$ cat config.mk
export PLATFORM = ihp-sg13g2
export DESIGN_NAME = ifft8_stream
export DESIGN_NICKNAME = d
export VERILOG_FILES = /design/src/rtl/ifft8_stream.sv
export SDC_FILE = /design/constraint.sdc
export NUM_CORES = 2
export LEC_CHECK = 0
export BUFFER_PORTS_ARGS = -buffer_cell sg13g2_buf_2
export CORE_MARGIN = 20
export CORE_UTILIZATION = 40
export CTS_BUF_LIST = sg13g2_buf_4 sg13g2_buf_8
export DETAILED_ROUTE_END_ITERATION = 8
export GPL_TIMING_DRIVEN = 1
export SETUP_SLACK_MARGIN = 0.02
export SYNTH_ARGS = -nofsm -noshare
export SYNTH_HDL_FRONTEND = slang
export SYNTH_SLANG_ARGS = --single-unit
$ cat constraint.sdc
create_clock -name CLK -period 3.82 [get_ports CLK]
set_input_delay 0.573 -clock CLK [delete_from_list [all_inputs] [get_ports CLK]]
set_output_delay 0.573 -clock CLK [all_outputs]
set_load 0.03 [all_outputs]
$ cat src/rtl/ifft8_stream.sv
// Streaming 8-point radix-2 DIT inverse FFT, Q8.8 I/O, 19-bit internal datapath.
// Buffers 8 bins, runs 5 in-place compute steps, then emits 8 samples scaled by 1/8.
module ifft8_stream #(
    parameter int DATA_W  = 16,
    parameter int TW_COEF = 181
) (
    input  logic              CLK,
    input  logic              RST,
    input  logic              in_valid,
    output logic              in_ready,
    input  logic [DATA_W-1:0] in_real,
    input  logic [DATA_W-1:0] in_imag,
    output logic              out_valid,
    input  logic              out_ready,
    output logic [DATA_W-1:0] out_real,
    output logic [DATA_W-1:0] out_imag,
    output logic [2:0]        out_index,
    output logic              out_last,
    output logic              busy
);
    localparam int IW = DATA_W + 3;
    localparam int PW = IW + 10;
    localparam logic signed [9:0] TW = 10'(TW_COEF);

    typedef enum logic [2:0] {LOAD, ST1, ST2, ST3, ST4, ST5, OUT} state_t;

    state_t            state_reg, state_next;
    logic [2:0]        in_cnt_reg, in_cnt_next;
    logic [2:0]        out_idx_reg, out_idx_next, nxt_idx;
    logic [DATA_W-1:0] out_re_reg, out_re_next, out_im_reg, out_im_next;

    // One working array reused by every stage; each step overwrites it in place.
    logic signed [IW-1:0] ar_reg [8];
    logic signed [IW-1:0] ai_reg [8];
    logic signed [IW-1:0] ar_next [8];
    logic signed [IW-1:0] ai_next [8];

    logic signed [IW-1:0] g_r [8];
    logic signed [IW-1:0] g_i [8];
    logic signed [IW-1:0] h_r [8];
    logic signed [IW-1:0] h_i [8];
    logic signed [IW-1:0] x_r [8];
    logic signed [IW-1:0] x_i [8];
    logic signed [PW-1:0] prod [4];

    // Stage 1: pair bins in bit-reversed order (0,4) (2,6) (1,5) (3,7).
    for (genvar gi = 0; gi < 4; gi++) begin : g_st1
        localparam int LO = 2 * (gi % 2) + gi / 2;
        assign g_r[2*gi]   = ar_reg[LO] + ar_reg[LO+4];
        assign g_i[2*gi]   = ai_reg[LO] + ai_reg[LO+4];
        assign g_r[2*gi+1] = ar_reg[LO] - ar_reg[LO+4];
        assign g_i[2*gi+1] = ai_reg[LO] - ai_reg[LO+4];
    end

    // Stage 2: 4-point butterflies, odd leg rotated by +j.
    for (genvar gi = 0; gi < 2; gi++) begin : g_st2
        localparam int B = 4 * gi;
        assign h_r[B]   = ar_reg[B] + ar_reg[B+2];
        assign h_i[B]   = ai_reg[B] + ai_reg[B+2];
        assign h_r[B+2] = ar_reg[B] - ar_reg[B+2];
        assign h_i[B+2] = ai_reg[B] - ai_reg[B+2];
        assign h_r[B+1] = ar_reg[B+1] - ai_reg[B+3];
        assign h_i[B+1] = ai_reg[B+1] + ar_reg[B+3];
        assign h_r[B+3] = ar_reg[B+1] + ai_reg[B+3];
        assign h_i[B+3] = ai_reg[B+1] - ar_reg[B+3];
    end

    // Stage 4 twiddle products on the temporaries parked in slots 5 and 7.
    assign prod[0] = PW'(ar_reg[5]) * PW'(TW);
    assign prod[1] = PW'(ai_reg[5]) * PW'(TW);
    assign prod[2] = PW'(ar_reg[7]) * PW'(TW);
    assign prod[3] = PW'(ai_reg[7]) * PW'(TW);

    // Stage 5: final butterflies; pair (2,6) takes the +j rotation.
    for (genvar gi = 0; gi < 4; gi++) begin : g_st5
        if (gi == 2) begin : g_rot
            assign x_r[gi]   = ar_reg[gi] - ai_reg[gi+4];
            assign x_i[gi]   = ai_reg[gi] + ar_reg[gi+4];
            assign x_r[gi+4] = ar_reg[gi] + ai_reg[gi+4];
            assign x_i[gi+4] = ai_reg[gi] - ar_reg[gi+4];
        end else begin : g_plain
            assign x_r[gi]   = ar_reg[gi] + ar_reg[gi+4];
            assign x_i[gi]   = ai_reg[gi] + ai_reg[gi+4];
            assign x_r[gi+4] = ar_reg[gi] - ar_reg[gi+4];
            assign x_i[gi+4] = ai_reg[gi] - ai_reg[gi+4];
        end
    end

    assign nxt_idx = out_idx_reg + 3'd1;

    always_comb begin
        state_next   = state_reg;
        in_cnt_next  = in_cnt_reg;
        out_idx_next = out_idx_reg;
        out_re_next  = out_re_reg;
        out_im_next  = out_im_reg;
        ar_next      = ar_reg;
        ai_next      = ai_reg;
        case (state_reg)
            LOAD: begin
                if (in_valid) begin
                    ar_next[in_cnt_reg] = IW'($signed(in_real));
                    ai_next[in_cnt_reg] = IW'($signed(in_imag));
                    in_cnt_next = in_cnt_reg + 3'd1;
                    if (in_cnt_reg == 3'd7) state_next = ST1;
                end
            end
            ST1: begin
                ar_next    = g_r;
                ai_next    = g_i;
                state_next = ST2;
            end
            ST2: begin
                ar_next    = h_r;
                ai_next    = h_i;
                state_next = ST3;
            end
            ST3: begin
                ar_next[5] = ar_reg[5] - ai_reg[5];
                ai_next[5] = ar_reg[5] + ai_reg[5];
                ar_next[7] = -ar_reg[7] - ai_reg[7];
                ai_next[7] = ar_reg[7] - ai_reg[7];
                state_next = ST4;
            end
            ST4: begin
                ar_next[5] = IW'(prod[0] >>> 8);
                ai_next[5] = IW'(prod[1] >>> 8);
                ar_next[7] = IW'(prod[2] >>> 8);
                ai_next[7] = IW'(prod[3] >>> 8);
                state_next = ST5;
            end
            ST5: begin
                for (int k = 0; k < 8; k++) begin
                    ar_next[k] = x_r[k] >>> 3;
                    ai_next[k] = x_i[k] >>> 3;
                end
                out_re_next = DATA_W'(x_r[0] >>> 3);
                out_im_next = DATA_W'(x_i[0] >>> 3);
                state_next  = OUT;
            end
            OUT: begin
                if (out_ready) begin
                    out_idx_next = nxt_idx;
                    out_re_next  = ar_reg[nxt_idx][DATA_W-1:0];
                    out_im_next  = ai_reg[nxt_idx][DATA_W-1:0];
                    if (out_idx_reg == 3'd7) state_next = LOAD;
                end
            end
            default: state_next = LOAD;
        endcase
    end

    always_ff @(posedge CLK or posedge RST) begin
        if (RST) begin
            state_reg   <= LOAD;
            in_cnt_reg  <= 3'd0;
            out_idx_reg <= 3'd0;
            out_re_reg  <= '0;
            out_im_reg  <= '0;
        end else begin
            state_reg   <= state_next;
            in_cnt_reg  <= in_cnt_next;
            out_idx_reg <= out_idx_next;
            out_re_reg  <= out_re_next;
            out_im_reg  <= out_im_next;
        end
    end

    // Working array holds no reset so it maps onto plain fabric registers.
    always_ff @(posedge CLK) begin
        ar_reg <= ar_next;
        ai_reg <= ai_next;
    end

    assign in_ready  = (state_reg == LOAD);
    assign busy      = (state_reg != LOAD);
    assign out_valid = (state_reg == OUT);
    assign out_last  = out_valid && (out_idx_reg == 3'd7);
    assign out_index = out_idx_reg;
    assign out_real  = out_re_reg;
    assign out_imag  = out_im_reg;

endmodule

$ cat ihp-sg13g2_excerpts/config.mk
# Some lines of ihp-sg13g2/config.mk
# The design's config.mk overrides what is set with ?=.
export DONT_USE_CELLS += \
sg13g2_lgcp_1 \
sg13g2_sighold \
sg13g2_slgcp_1 \
sg13g2_dfrbp_2
export CORE_MARGIN ?= 17.5
export PLACE_DENSITY ?= 0.65
export MIN_ROUTING_LAYER    ?= Metal2
export MAX_ROUTING_LAYER    ?= Metal5
$ cat ihp-sg13g2_excerpts/tech.lef
# Some lines of ihp-sg13g2/lef/sg13g2_tech.lef
LAYER Metal2
  TYPE ROUTING ;
  DIRECTION VERTICAL ;
  PITCH 0.48 ;
  WIDTH 0.20 ;
END Metal2
LAYER Metal3
  TYPE ROUTING ;
  DIRECTION HORIZONTAL ;
  PITCH 0.42 ;
  WIDTH 0.20 ;
END Metal3
LAYER Metal4
  TYPE ROUTING ;
  DIRECTION VERTICAL ;
  PITCH 0.48 ;
  WIDTH 0.20 ;
END Metal4
LAYER Metal5
  TYPE ROUTING ;
  DIRECTION HORIZONTAL ;
  PITCH 0.42 ;
  WIDTH 0.20 ;
END Metal5
# Some lines of ihp-sg13g2/lef/sg13g2_stdcell.lef
SITE CoreSite
  CLASS CORE ;
  SIZE 0.48 BY 3.78 ;
END CoreSite
$ cat ihp-sg13g2_excerpts/setRC.tcl
# Some lines of ihp-sg13g2/setRC.tcl
# kohm/um and pF/um, for estimates until the routed wires are extracted.
set_layer_rc -layer Metal2 -resistance 2.53519E-03 -capacitance 1.69121E-04
set_layer_rc -layer Metal3 -resistance 1.54329E-03 -capacitance 1.82832E-04
set_layer_rc -layer Metal4 -resistance 6.31424E-04 -capacitance 1.66454E-04
set_layer_rc -layer Metal5 -resistance 6.84051E-04 -capacitance 8.57431E-05
set_wire_rc -signal -resistance 2.07259E-03 -capacitance 1.73072E-04
set_wire_rc -clock -resistance 2.48603E-03 -capacitance 1.44812E-04
$ cat ihp-sg13g2_excerpts/cells.lib
/* Parts of the Liberty data used for synthesis and timing (excerpt, values as in the source).
   Cells: for some kinds of gate, the type with the most total area after synthesis. Some cells of
   the worst setup path after synthesis are included. Some of that path's arcs have their delay
   table, in full. Where several tables fit an arc's edges, the slowest sets its delay; tables that
   set no delay on this path are left out. Other cells, attributes and tables are omitted. */
/* ihp-sg13g2/lib/sg13g2_stdcell_typ_1p20V_25C.lib */
library (sg13g2_stdcell_typ_1p20V_25C) {
  delay_model : table_lookup;
  capacitive_load_unit (1,pf);
  leakage_power_unit : "1pW";
  time_unit : "1ns";
  voltage_unit : "1V";
  nom_temperature : 25;
  nom_voltage : 1.2;
  operating_conditions (sg13g2_stdcell_typ_1p20V_25C) {
    process : 1;
    temperature : 25;
    voltage : 1.2;
  }
  lu_table_template (TIMING_DELAY_7x7ds1) {
    variable_1 : input_net_transition;
    variable_2 : total_output_net_capacitance;
  }
  cell (sg13g2_a21oi_1) {
    area : 9.072;
    cell_leakage_power : 114.477;
    pin (Y) {
      direction : "output";
      function : "!((A1*A2)+B1)";
    }
    pin (A1) {
      direction : "input";
      capacitance : 0.00301392;
      rise_capacitance : 0.00298592;
      fall_capacitance : 0.00304192;
    }
    pin (A2) {
      direction : "input";
      capacitance : 0.00304949;
      rise_capacitance : 0.00309582;
      fall_capacitance : 0.00300316;
    }
    pin (B1) {
      direction : "input";
      capacitance : 0.00287829;
      rise_capacitance : 0.0029488;
      fall_capacitance : 0.00280779;
    }
  }
  cell (sg13g2_and3_2) {
    area : 12.7008;
    pin (X) {
      direction : "output";
      function : "(A*B*C)";
      timing () {
        related_pin : "B";
        timing_sense : positive_unate;
        timing_type : combinational;
        cell_rise (TIMING_DELAY_7x7ds1) {
          index_1 ("0.0186, 0.0966, 0.174, 0.3294, 0.6408, 1.263, 2.5074");
          index_2 ("0.001, 0.0468, 0.078, 0.1296, 0.216, 0.36, 0.6");
          values ( \
            "0.121094, 0.210044, 0.255274, 0.32805, 0.448608, 0.648675, 0.982184", \
            "0.153584, 0.242931, 0.288392, 0.361214, 0.481827, 0.681967, 1.01656", \
            "0.179479, 0.270298, 0.315952, 0.388795, 0.509439, 0.709676, 1.04321", \
            "0.220003, 0.314374, 0.360346, 0.433504, 0.554166, 0.754666, 1.08818", \
            "0.280307, 0.381701, 0.428512, 0.500585, 0.62096, 0.820976, 1.15489", \
            "0.364509, 0.480918, 0.528895, 0.600924, 0.720674, 0.920686, 1.25366", \
            "0.480071, 0.618376, 0.672422, 0.747682, 0.869313, 1.06818, 1.39952" \
          );
        }
      }
    }
    pin (A) {
      direction : "input";
      capacitance : 0.00255446;
      rise_capacitance : 0.00255073;
      fall_capacitance : 0.00255819;
    }
    pin (B) {
      direction : "input";
      capacitance : 0.00252396;
      rise_capacitance : 0.00257083;
      fall_capacitance : 0.00247709;
    }
    pin (C) {
      direction : "input";
      capacitance : 0.00252784;
      rise_capacitance : 0.00258596;
      fall_capacitance : 0.00246972;
    }
  }
  cell (sg13g2_buf_4) {
    area : 14.5152;
    pin (X) {
      direction : "output";
      function : "A";
      timing () {
        related_pin : "A";
        timing_sense : positive_unate;
        timing_type : combinational;
        cell_fall (TIMING_DELAY_7x7ds1) {
          index_1 ("0.0186, 0.0966, 0.174, 0.3294, 0.6408, 1.263, 2.5074");
          index_2 ("0.001, 0.0936, 0.156, 0.2592, 0.432, 0.72, 1.2");
          values ( \
            "0.0624446, 0.126646, 0.162059, 0.219971, 0.3164, 0.47678, 0.744084", \
            "0.0998451, 0.165055, 0.200625, 0.258456, 0.354944, 0.515315, 0.782426", \
            "0.124525, 0.191821, 0.227359, 0.285247, 0.381483, 0.541902, 0.809068", \
            "0.159644, 0.231784, 0.267445, 0.325087, 0.421314, 0.581694, 0.848629", \
            "0.206049, 0.287523, 0.324136, 0.381138, 0.476863, 0.636349, 0.903047", \
            "0.260422, 0.356317, 0.393672, 0.451581, 0.546171, 0.704788, 0.970741", \
            "0.316414, 0.433542, 0.476436, 0.536923, 0.632485, 0.792146, 1.05667" \
          );
        }
      }
    }
    pin (A) {
      direction : "input";
      capacitance : 0.00370215;
      rise_capacitance : 0.0038592;
      fall_capacitance : 0.00354511;
    }
  }
  cell (sg13g2_dfrbpq_1) {
    area : 48.9888;
    cell_leakage_power : 510.516;
    pin (Q) {
      direction : "output";
      function : "IQ";
    }
    pin (CLK) {
      direction : "input";
      capacitance : 0.00276968;
      rise_capacitance : 0.00296935;
      fall_capacitance : 0.00253673;
    }
    pin (D) {
      direction : "input";
      capacitance : 0.00141962;
      rise_capacitance : 0.00140953;
      fall_capacitance : 0.00142972;
    }
    pin (RESET_B) {
      direction : "input";
      capacitance : 0.00508666;
      rise_capacitance : 0.00509659;
      fall_capacitance : 0.00507838;
    }
    ff (IQ,IQN) {
      clear : "RESET_B'";
      clocked_on : "CLK";
      next_state : "D";
    }
  }
  cell (sg13g2_nand2_1) {
    area : 7.2576;
    cell_leakage_power : 81.2456;
    pin (Y) {
      direction : "output";
      function : "!(A*B)";
    }
    pin (A) {
      direction : "input";
      capacitance : 0.00288593;
      rise_capacitance : 0.00292764;
      fall_capacitance : 0.00284422;
    }
    pin (B) {
      direction : "input";
      capacitance : 0.00297812;
      rise_capacitance : 0.00309603;
      fall_capacitance : 0.0028602;
    }
  }
  cell (sg13g2_o21ai_1) {
    area : 9.072;
    cell_leakage_power : 126.64;
    pin (Y) {
      direction : "output";
      function : "!((A1+A2)*B1)";
    }
    pin (A1) {
      direction : "input";
      capacitance : 0.00337155;
      rise_capacitance : 0.00346418;
      fall_capacitance : 0.00327892;
    }
    pin (A2) {
      direction : "input";
      capacitance : 0.0033406;
      rise_capacitance : 0.00352754;
      fall_capacitance : 0.00315366;
    }
    pin (B1) {
      direction : "input";
      capacitance : 0.00320963;
      rise_capacitance : 0.00329962;
      fall_capacitance : 0.00311964;
    }
  }
  cell (sg13g2_xnor2_1) {
    area : 14.5152;
    cell_leakage_power : 194.767;
    pin (Y) {
      direction : "output";
      function : "!(A^B)";
      timing () {
        related_pin : "B";
        timing_sense : positive_unate;
        timing_type : combinational;
        when : "A";
        cell_fall (TIMING_DELAY_7x7ds1) {
          index_1 ("0.0186, 0.0966, 0.174, 0.3294, 0.6408, 1.263, 2.5074");
          index_2 ("0.001, 0.0234, 0.039, 0.0648, 0.108, 0.18, 0.3");
          values ( \
            "0.0719399, 0.16319, 0.226812, 0.332832, 0.510714, 0.807499, 1.30246", \
            "0.103958, 0.197621, 0.261463, 0.36738, 0.544958, 0.841922, 1.3369", \
            "0.124748, 0.219568, 0.283388, 0.389361, 0.566959, 0.863857, 1.35867", \
            "0.154555, 0.252014, 0.315671, 0.421833, 0.598694, 0.895938, 1.39053", \
            "0.19492, 0.296388, 0.360298, 0.466335, 0.643191, 0.939194, 1.43381", \
            "0.244924, 0.354675, 0.419307, 0.524735, 0.701758, 0.997893, 1.49123", \
            "0.304219, 0.432399, 0.497355, 0.60497, 0.782212, 1.07803, 1.5721" \
          );
        }
      }
    }
    pin (A) {
      direction : "input";
      capacitance : 0.00562179;
      rise_capacitance : 0.00565498;
      fall_capacitance : 0.0055886;
    }
    pin (B) {
      direction : "input";
      capacitance : 0.00508831;
      rise_capacitance : 0.00510961;
      fall_capacitance : 0.00506701;
    }
  }
}
Word level (Yosys, flattened, before mapping)

Cells that the tools add are included.

Register bits: 345
Bits of input ports: 36
Word-level logic and storage cells: 127

Add/subtract/negate cells: 43
$mul: 4
Order comparisons: 3
Equal/unequal tests: 12
Mux-type cells: 29
Bitwise operators: 2
Reductions and logical operators: 13

Operators by type and width:

| kind                    | number |
|---|---|
| $pmux W95 S4            | 2 |
| $pmux W19 S6            | 4 |
| $sub A19 B19 Y19        | 21 |
| $add A19 B19 Y19        | 19 |
| $bwmux W152             | 2 |
| $mux W152               | 2 |
| $pmux W19 S4            | 2 |
| $bmux W19 S3            | 2 |
| $mul A19 B9 Y27 const B | 4 |
| $mux W16                | 6 |
| $pmux W16 S2            | 2 |
| $demux W19 S3           | 1 |
| $pmux W3 S7             | 1 |
| $mux W19                | 1 |
| $neg A19 Y19            | 1 |
| $eq A3 B3 Y1 const B    | 5 |
| $mux W3                 | 4 |
| $reduce_and A2 Y1       | 5 |
| $ge A4 B4 Y1 const B    | 2 |
| $not A3 Y4              | 2 |
| $add A3 B1 Y3 const B   | 2 |
| $eq A3 B2 Y1 const B    | 2 |
| $ne A2 B1 Y1 const B    | 3 |
| $reduce_bool A6 Y1      | 1 |
| 9 further kinds         | 10 |

Longest topological paths before layout

Depth after elaboration: 8
Gate-level depth with buffers: 30

Least setup slack after synthesis

No wires, ideal clock.

Kind: register to register
Start point: register ai_reg[45] in the netlist's numbering
End point: register ai_reg[52] in the netlist's numbering
Arrival time: 2943 ps
Data required time: 3692 ps
Path slack: 749 ps
Cell stages (with the launch flop): 28
Period minus slack after synthesis: 3071 ps
Cell sequence: dfrbpq_1 -> buf_8 -> nand2_1 -> xnor2_1 -> xor2_1 -> xnor2_1 -> xor2_1 -> xnor2_1 -> xor2_1 -> nor3_1 -> a22oi_1 -> buf_4 -> a221oi_1 -> buf_2 -> o21ai_1 -> buf_4 -> o21ai_1 -> and3_2 -> buf_8 -> nand3_1 -> a221oi_1 -> buf_4 -> o21ai_1 -> buf_4 -> nand3_1 -> nand3_1 -> xnor2_1 -> o21ai_1

Cells in the longest elaborated chain, start to end: 2

Ends and longest elaborated chain:

| what                                          | RTL line | source |
|---|---|---|
| start, declared                               | 34       | `logic signed [IW-1:0] ai_reg [8];` |
| start signal, assigned                        | 172      | `ai_reg <= ai_next;` |
| $mul A19 B9 Y27, or another cell as far along | 70       | `assign prod[1] = PW'(ai_reg[5]) * PW'(TW);` |
| $pmux W19 S6 (*)                              | 99       | `case (state_reg)` |

Mark *: on every way between the ends. The rest lies on a longest branch, timed or not.
A chain may end at the register's enable or synchronous reset.

Worst setup path after layout

Start point: register ar_reg[39] in the netlist's numbering
End point: register ar_reg[52] in the netlist's numbering

Cells in the longest elaborated chain, start to end: 2

Ends and longest elaborated chain:

| what                                          | RTL line | source |
|---|---|---|
| start, declared                               | 33       | `logic signed [IW-1:0] ar_reg [8];` |
| start signal, assigned                        | 171      | `ar_reg <= ar_next;` |
| $mul A19 B9 Y27, or another cell as far along | 69       | `assign prod[0] = PW'(ar_reg[5]) * PW'(TW);` |
| $pmux W19 S6 (*)                              | 99       |  |

Marked as above.

Use of the excerpt's cells after synthesis

Instances and area:

| cell type        | number | total area (µm²) |
|---|---|---|
| dfrbpq_1         | 345    | 16901.1 |
| xnor2_1          | 1067   | 15487.7 |
| o21ai_1          | 1165   | 10568.9 |
| nand2_1          | 1185   | 8600.3 |
| a21oi_1          | 947    | 8591.2 |
| buf_4            | 66     | 958.0 |
| and3_2           | 1      | 12.7 |
| other types (31) | 5588   | 55418.4 |
| total            | 10364  | 116538.3 |

Slew, load and delay along the worst setup path after synthesis

No wires, ideal clock.

Kind: register to register
Clock arrival at the launching flip-flop: 0.0000 ns

Arc by arc:

| cell type        | arc    | edges      | input transition (ns) | fanout | output load (pF) | cell delay (ns) |
|---|---|---|---|---|---|---|
| dfrbpq_1         | CLK->Q | rise->rise | 0.0000                | 1      | 0.0087           | 0.1698 |
| buf_8            | A->X   | rise->rise | 0.0467                | 10     | 0.0568           | 0.0914 |
| nand2_1          | A->Y   | rise->fall | 0.0424                | 3      | 0.0115           | 0.0838 |
| xnor2_1          | A->Y   | fall->rise | 0.0791                | 2      | 0.0103           | 0.1322 |
| xor2_1           | B->X   | rise->rise | 0.1228                | 3      | 0.0117           | 0.1756 |
| xnor2_1          | A->Y   | rise->rise | 0.1274                | 2      | 0.0091           | 0.1398 |
| xor2_1           | A->X   | rise->rise | 0.1126                | 1      | 0.0051           | 0.1383 |
| xnor2_1          | B->Y   | rise->rise | 0.0766                | 2      | 0.0088           | 0.1162 |
| xor2_1           | A->X   | rise->fall | 0.1085                | 4      | 0.0145           | 0.1398 |
| nor3_1           | A->Y   | fall->rise | 0.1104                | 1      | 0.0032           | 0.1244 |
| a22oi_1          | A2->Y  | rise->fall | 0.0890                | 1      | 0.0036           | 0.0872 |
| buf_4            | A->X   | fall->fall | 0.0542                | 4      | 0.0144           | 0.0889 |
| [... 4 more ...] | --     | --         | --                    | --     | --               | -- |
| o21ai_1          | A2->Y  | fall->rise | 0.0280                | 1      | 0.0026           | 0.0732 |
| and3_2           | B->X   | rise->rise | 0.0643                | 1      | 0.0087           | 0.1551 |
| buf_8            | A->X   | rise->rise | 0.0453                | 3      | 0.0093           | 0.0721 |
| nand3_1          | B->Y   | rise->fall | 0.0196                | 1      | 0.0029           | 0.0654 |
| a221oi_1         | B1->Y  | fall->rise | 0.0515                | 1      | 0.0039           | 0.1325 |
| buf_4            | A->X   | rise->rise | 0.1206                | 6      | 0.0227           | 0.1399 |
| o21ai_1          | A2->Y  | rise->fall | 0.0437                | 1      | 0.0036           | 0.0580 |
| buf_4            | A->X   | fall->fall | 0.0464                | 3      | 0.0116           | 0.0831 |
| nand3_1          | C->Y   | fall->rise | 0.0250                | 1      | 0.0031           | 0.0401 |
| nand3_1          | B->Y   | rise->fall | 0.0501                | 1      | 0.0051           | 0.0890 |
| xnor2_1          | B->Y   | fall->fall | 0.0745                | 1      | 0.0032           | 0.1038 |
| o21ai_1          | A2->Y  | fall->rise | 0.0444                | 1      | 0.0014           | 0.0711 |

Arrival time: 2.9426 ns
Data required time: 3.6919 ns
Path slack: 0.7494 ns

==> summary.md <==
| Metric | Value |
|---|---|
| Final design instance area without fill | approximately 120000 sq um |
| Status | finished, final reports clean |
| H-tree depth | 3 |
| Final core occ | 0.408 |
| Inst Count DP | 10400 |
| Hold buffers post-CTS | 0 |
| Drt initial violations | slightly above 8000 |
| Max-fanout violation count | 0 |
| Core area | just under 300000 sq um |
| Tcrit/Tclk final | 0.958 |
| Nets | roughly 11000 |
| Post-route ant nets | 0 |
| Crit path DAT | a little under 4 ns |
| CP max-delay cell | dfrbpq_1 |
| Well tap count | 0 |
| Vias in the first global route | roughly 70000 |
| Max Root-Sink Buffers | 3 |
| Worst-Margin Slew | 0.878 ns |
| Clock transition at the registers of the reported paths | ~0.04 ns |
| Yosys cell types | 38 |
| Synth area leaders | dfrbpq_1 (15%), xnor2_1 (13%), o21ai_1 (9.1%), nand2_1 (7.4%), a21oi_1 (7.4%) |
| Initial antenna violation count | 0 |
| Die X-Extent | 580 um |
| Area Growth Syn to Fin | 1.37% |
| Root buffer cell | buf_8 |
| Capture point of the worst reg-to-reg path | ar_reg[52]$_DFFE_PP_ |
| Die Y-Extent | 580 um |
| WL per Instance | 36.9 um |
| Diode count | 0 |
| Setup TNS | 0 ns |
| Yosys reg bits | 345 |
| Final Max Tran Viols | 0 |
| Row count | about 140 |
| CTS sink cnt | between 300 and 400 |
| Overall routed net length | between 300000 and 400000 um |
| Top cell type's share of synthesized area | 0.145 |
| Hold WC Path Type | reg2reg |
| First-pass DRT Iterations | 5 |
| Largest net degree at the start of global routing | 9 |
| Rel. slew slack | 0.650 |
| Tot GR Track Use | 0.143 |
| R2R depth | 20 |
| Remaining DRCs | 0 |
| Layout Cells excl Fill | about 11000 |
| Path type of the worst setup path | reg2reg |
| CTS tree | done |
| Synth Area per Inst | 11.2 sq um |
| Worst R2R Start | ar_reg[39]$_DFFE_PP_ |
| Busiest grt layer | Metal2 |
| Placed instance area | around 120000 sq um |
| Critical path cell sequence | buf_1 > buf_1 > nor2b_1 > nor2_1 > xor2_1 > xnor2_1 > xor2_1 > nand3_1 > a21oi_1 > nor3_1 > o21ai_1 > nand2_1 > a221oi_1 > nor2_1 > a21o_1 > a22oi_1 > a21oi_1 > mux2_1 > nand3_1 > a22oi_1 |
| DPL Wire Length | approximately 330000 um |
| Via count | 76300 |
| Fill count | around 19000 |
| Clock Skews | 0.0213 ns |
| Yosys Warn Count | 1 |
| Startpoint types | flop |
| Required time worst endpoint | slightly above 4 ns |
| GR Layer Usage Metal2 | 0.313 |
| Total congestion overflow | 0 |
| Seq/Total Area, Yosys | 0.145 |
| Vias per cell | approximately 7.2 |
| First-pass GRT wire length | 549000 um |
| GPL Wtd Cong | approximately 0.57 |
| IO buf count | between 70 and 80 |
| Mapped Area | 117000 sq um |
| Total of max-cap violations | 0 |
| RSZ-0062 raised after global routing | true |
| CP top delay family | compound AO/OA/AOI/OAI gates |
| Min Tclk post-route | ~3.7 ns |
| Cells after Synth | about 10000 |
| Post-synth top cells | nand2_1 (1185), o21ai_1 (1165), buf_1 (1102), xnor2_1 (1067), nor2_1 (993) |
| Critical Path Stages | 20 |
| Initial Utilization | 0.402 |
| Crit path largest cell delay | between 0.2 and 0.3 ns |
| Most frequent cell after synthesis | nand2_1 |
| Crit. End Element | flop |
| Max Freq | 273 MHz |
| CP startpoint | ar_reg[39]$_DFFE_PP_ |
| Num CTS Buffers | between 50 and 60 |
| Clock Latency Late Sink | roughly 0.38 ns |
| Max FO, Critical Path | 8 |
| # IOs | 75 |
| Critical Path End | ar_reg[52]$_DFFE_PP_ |
| Setup violators final | 0 |
| Synth area leader | dfrbpq_1 |
| Layout cell share with drive strength beyond 1 | 0.0279 |
| Crit path buf inv count | 2 |
| Final hold viol count | 0 |
| Routing usage on Metal4 | 0.0178 |
| Die footprint | around 340000 sq um |
| R2R setup slack | around 0.16 ns |
| GRT Metal3 Usage | 0.245 |
| Primary FF master, synth | dfrbpq_1 |
## worst min path at each step
stage / cells after the start / slack [ns] / end / from
final: 2 / 0.28 / out_real[11]$_DFFE_PP0P_ / out_real[11]$_DFFE_PP0P_
after global routing: 2 / 0.30 / out_imag[8]$_DFFE_PP0P_ / out_imag[8]$_DFFE_PP0P_
after CTS: 2 / 0.28 / out_imag[12]$_DFFE_PP0P_ / out_imag[12]$_DFFE_PP0P_
after detailed placement: 2 / 0.27 / out_real[11]$_DFFE_PP0P_ / out_real[11]$_DFFE_PP0P_
after global placement: 2 / 0.27 / out_real[7]$_DFFE_PP0P_ / out_real[7]$_DFFE_PP0P_
after floorplan: 2 / 0.31 / ai_reg[94]$_DFFE_PP_ / ai_reg[94]$_DFFE_PP_
## tightest hold or removal path, cell delays in order (launching register included)
cell and delay [ns]:
dfrbpq_1 0.18, nand2_1 0.03, o21ai_1 0.04
## area by class of cell
class                           instances  area, sq um  share of cell area
Multi-Input combinational cell       8174        85800               0.726
Clock inverter                         16         92.5            0.000783
Sequential cell                       345        16900               0.143
Inverter                              404         2230              0.0189
Clock buffer                           57         1340              0.0114
Timing Repair Buffer                 1256         9560              0.0809
Tie cell                              304         2210              0.0187
## kinds of logic (layout without fill, tap and decap cells)
group | after synthesis | count (layout) | synth area share
AOI/OAI and AO/OA | 3068 | 3068 | 0.272
xor gates and xnor gates | 1528 | 1528 | 0.190
buffers and inverters | 1844 | 1733 | 0.120
DFF | 345 | 345 | 0.145
muxes | 135 | 135 | 0.0327
other | 1 | 304 | 0.0000623
and+or+nand+nor | 3443 | 3443 | 0.241
## placed cells by master, fill, tap and decap left out, types with 13 or more instances in the layout
master	synthesis	layout
a21oi_1	947	942
mux2_1	67	67
and2_1	138	138
a21o_1	246	246
xnor2_1	1067	1067
nand2b_1	178	178
nor4_1	52	50
inv_1	393	406
or3_1	33	33
buf_1	1102	1068
buf_8	18	62
or4_1	17	17
nor2_1	993	990
or2_1	102	102
nand2_1	1185	1180
and3_1	35	35
mux4_1	68	68
o21ai_1	1165	1165
nand3b_1	31	31
xor2_1	461	461
nor2b_1	152	151
inv_2	10	13
a221oi_1	451	451
buf_2	253	177
nand4_1	45	45
nor3_1	210	206
dfrbpq_1	345	342
tiehi	1	304
nand3_1	253	253
a22oi_1	257	257
## metrics by stage
stage	setup slack [ns]	hold WS (ns)
5_1_grt	-0.0314	0.295
4_1_cts	0.0533	0.285
3_5_place_dp	0.0715	0.275
6_report	0.162	0.280
2_1_floorplan	0.749	0.308
3_3_place_gp	0.111	0.270
## layer usage
layer | wire length, um | up-vias
Metal5 | 2950 | -
Metal4 | 41300 | 243
Metal3 | 184000 | 5452
Metal2 | 162000 | 35200
Metal1 | - | 35300
## timing repair
action | CTS | global route
endpoints found under the setup margin | 0 | 65
gates resized for setup | 0 | 34
setup buffers | 0 | 74
Power is not shown: default switching activity piles up to over one toggle a cycle in this logic, so the estimate is an artifact.
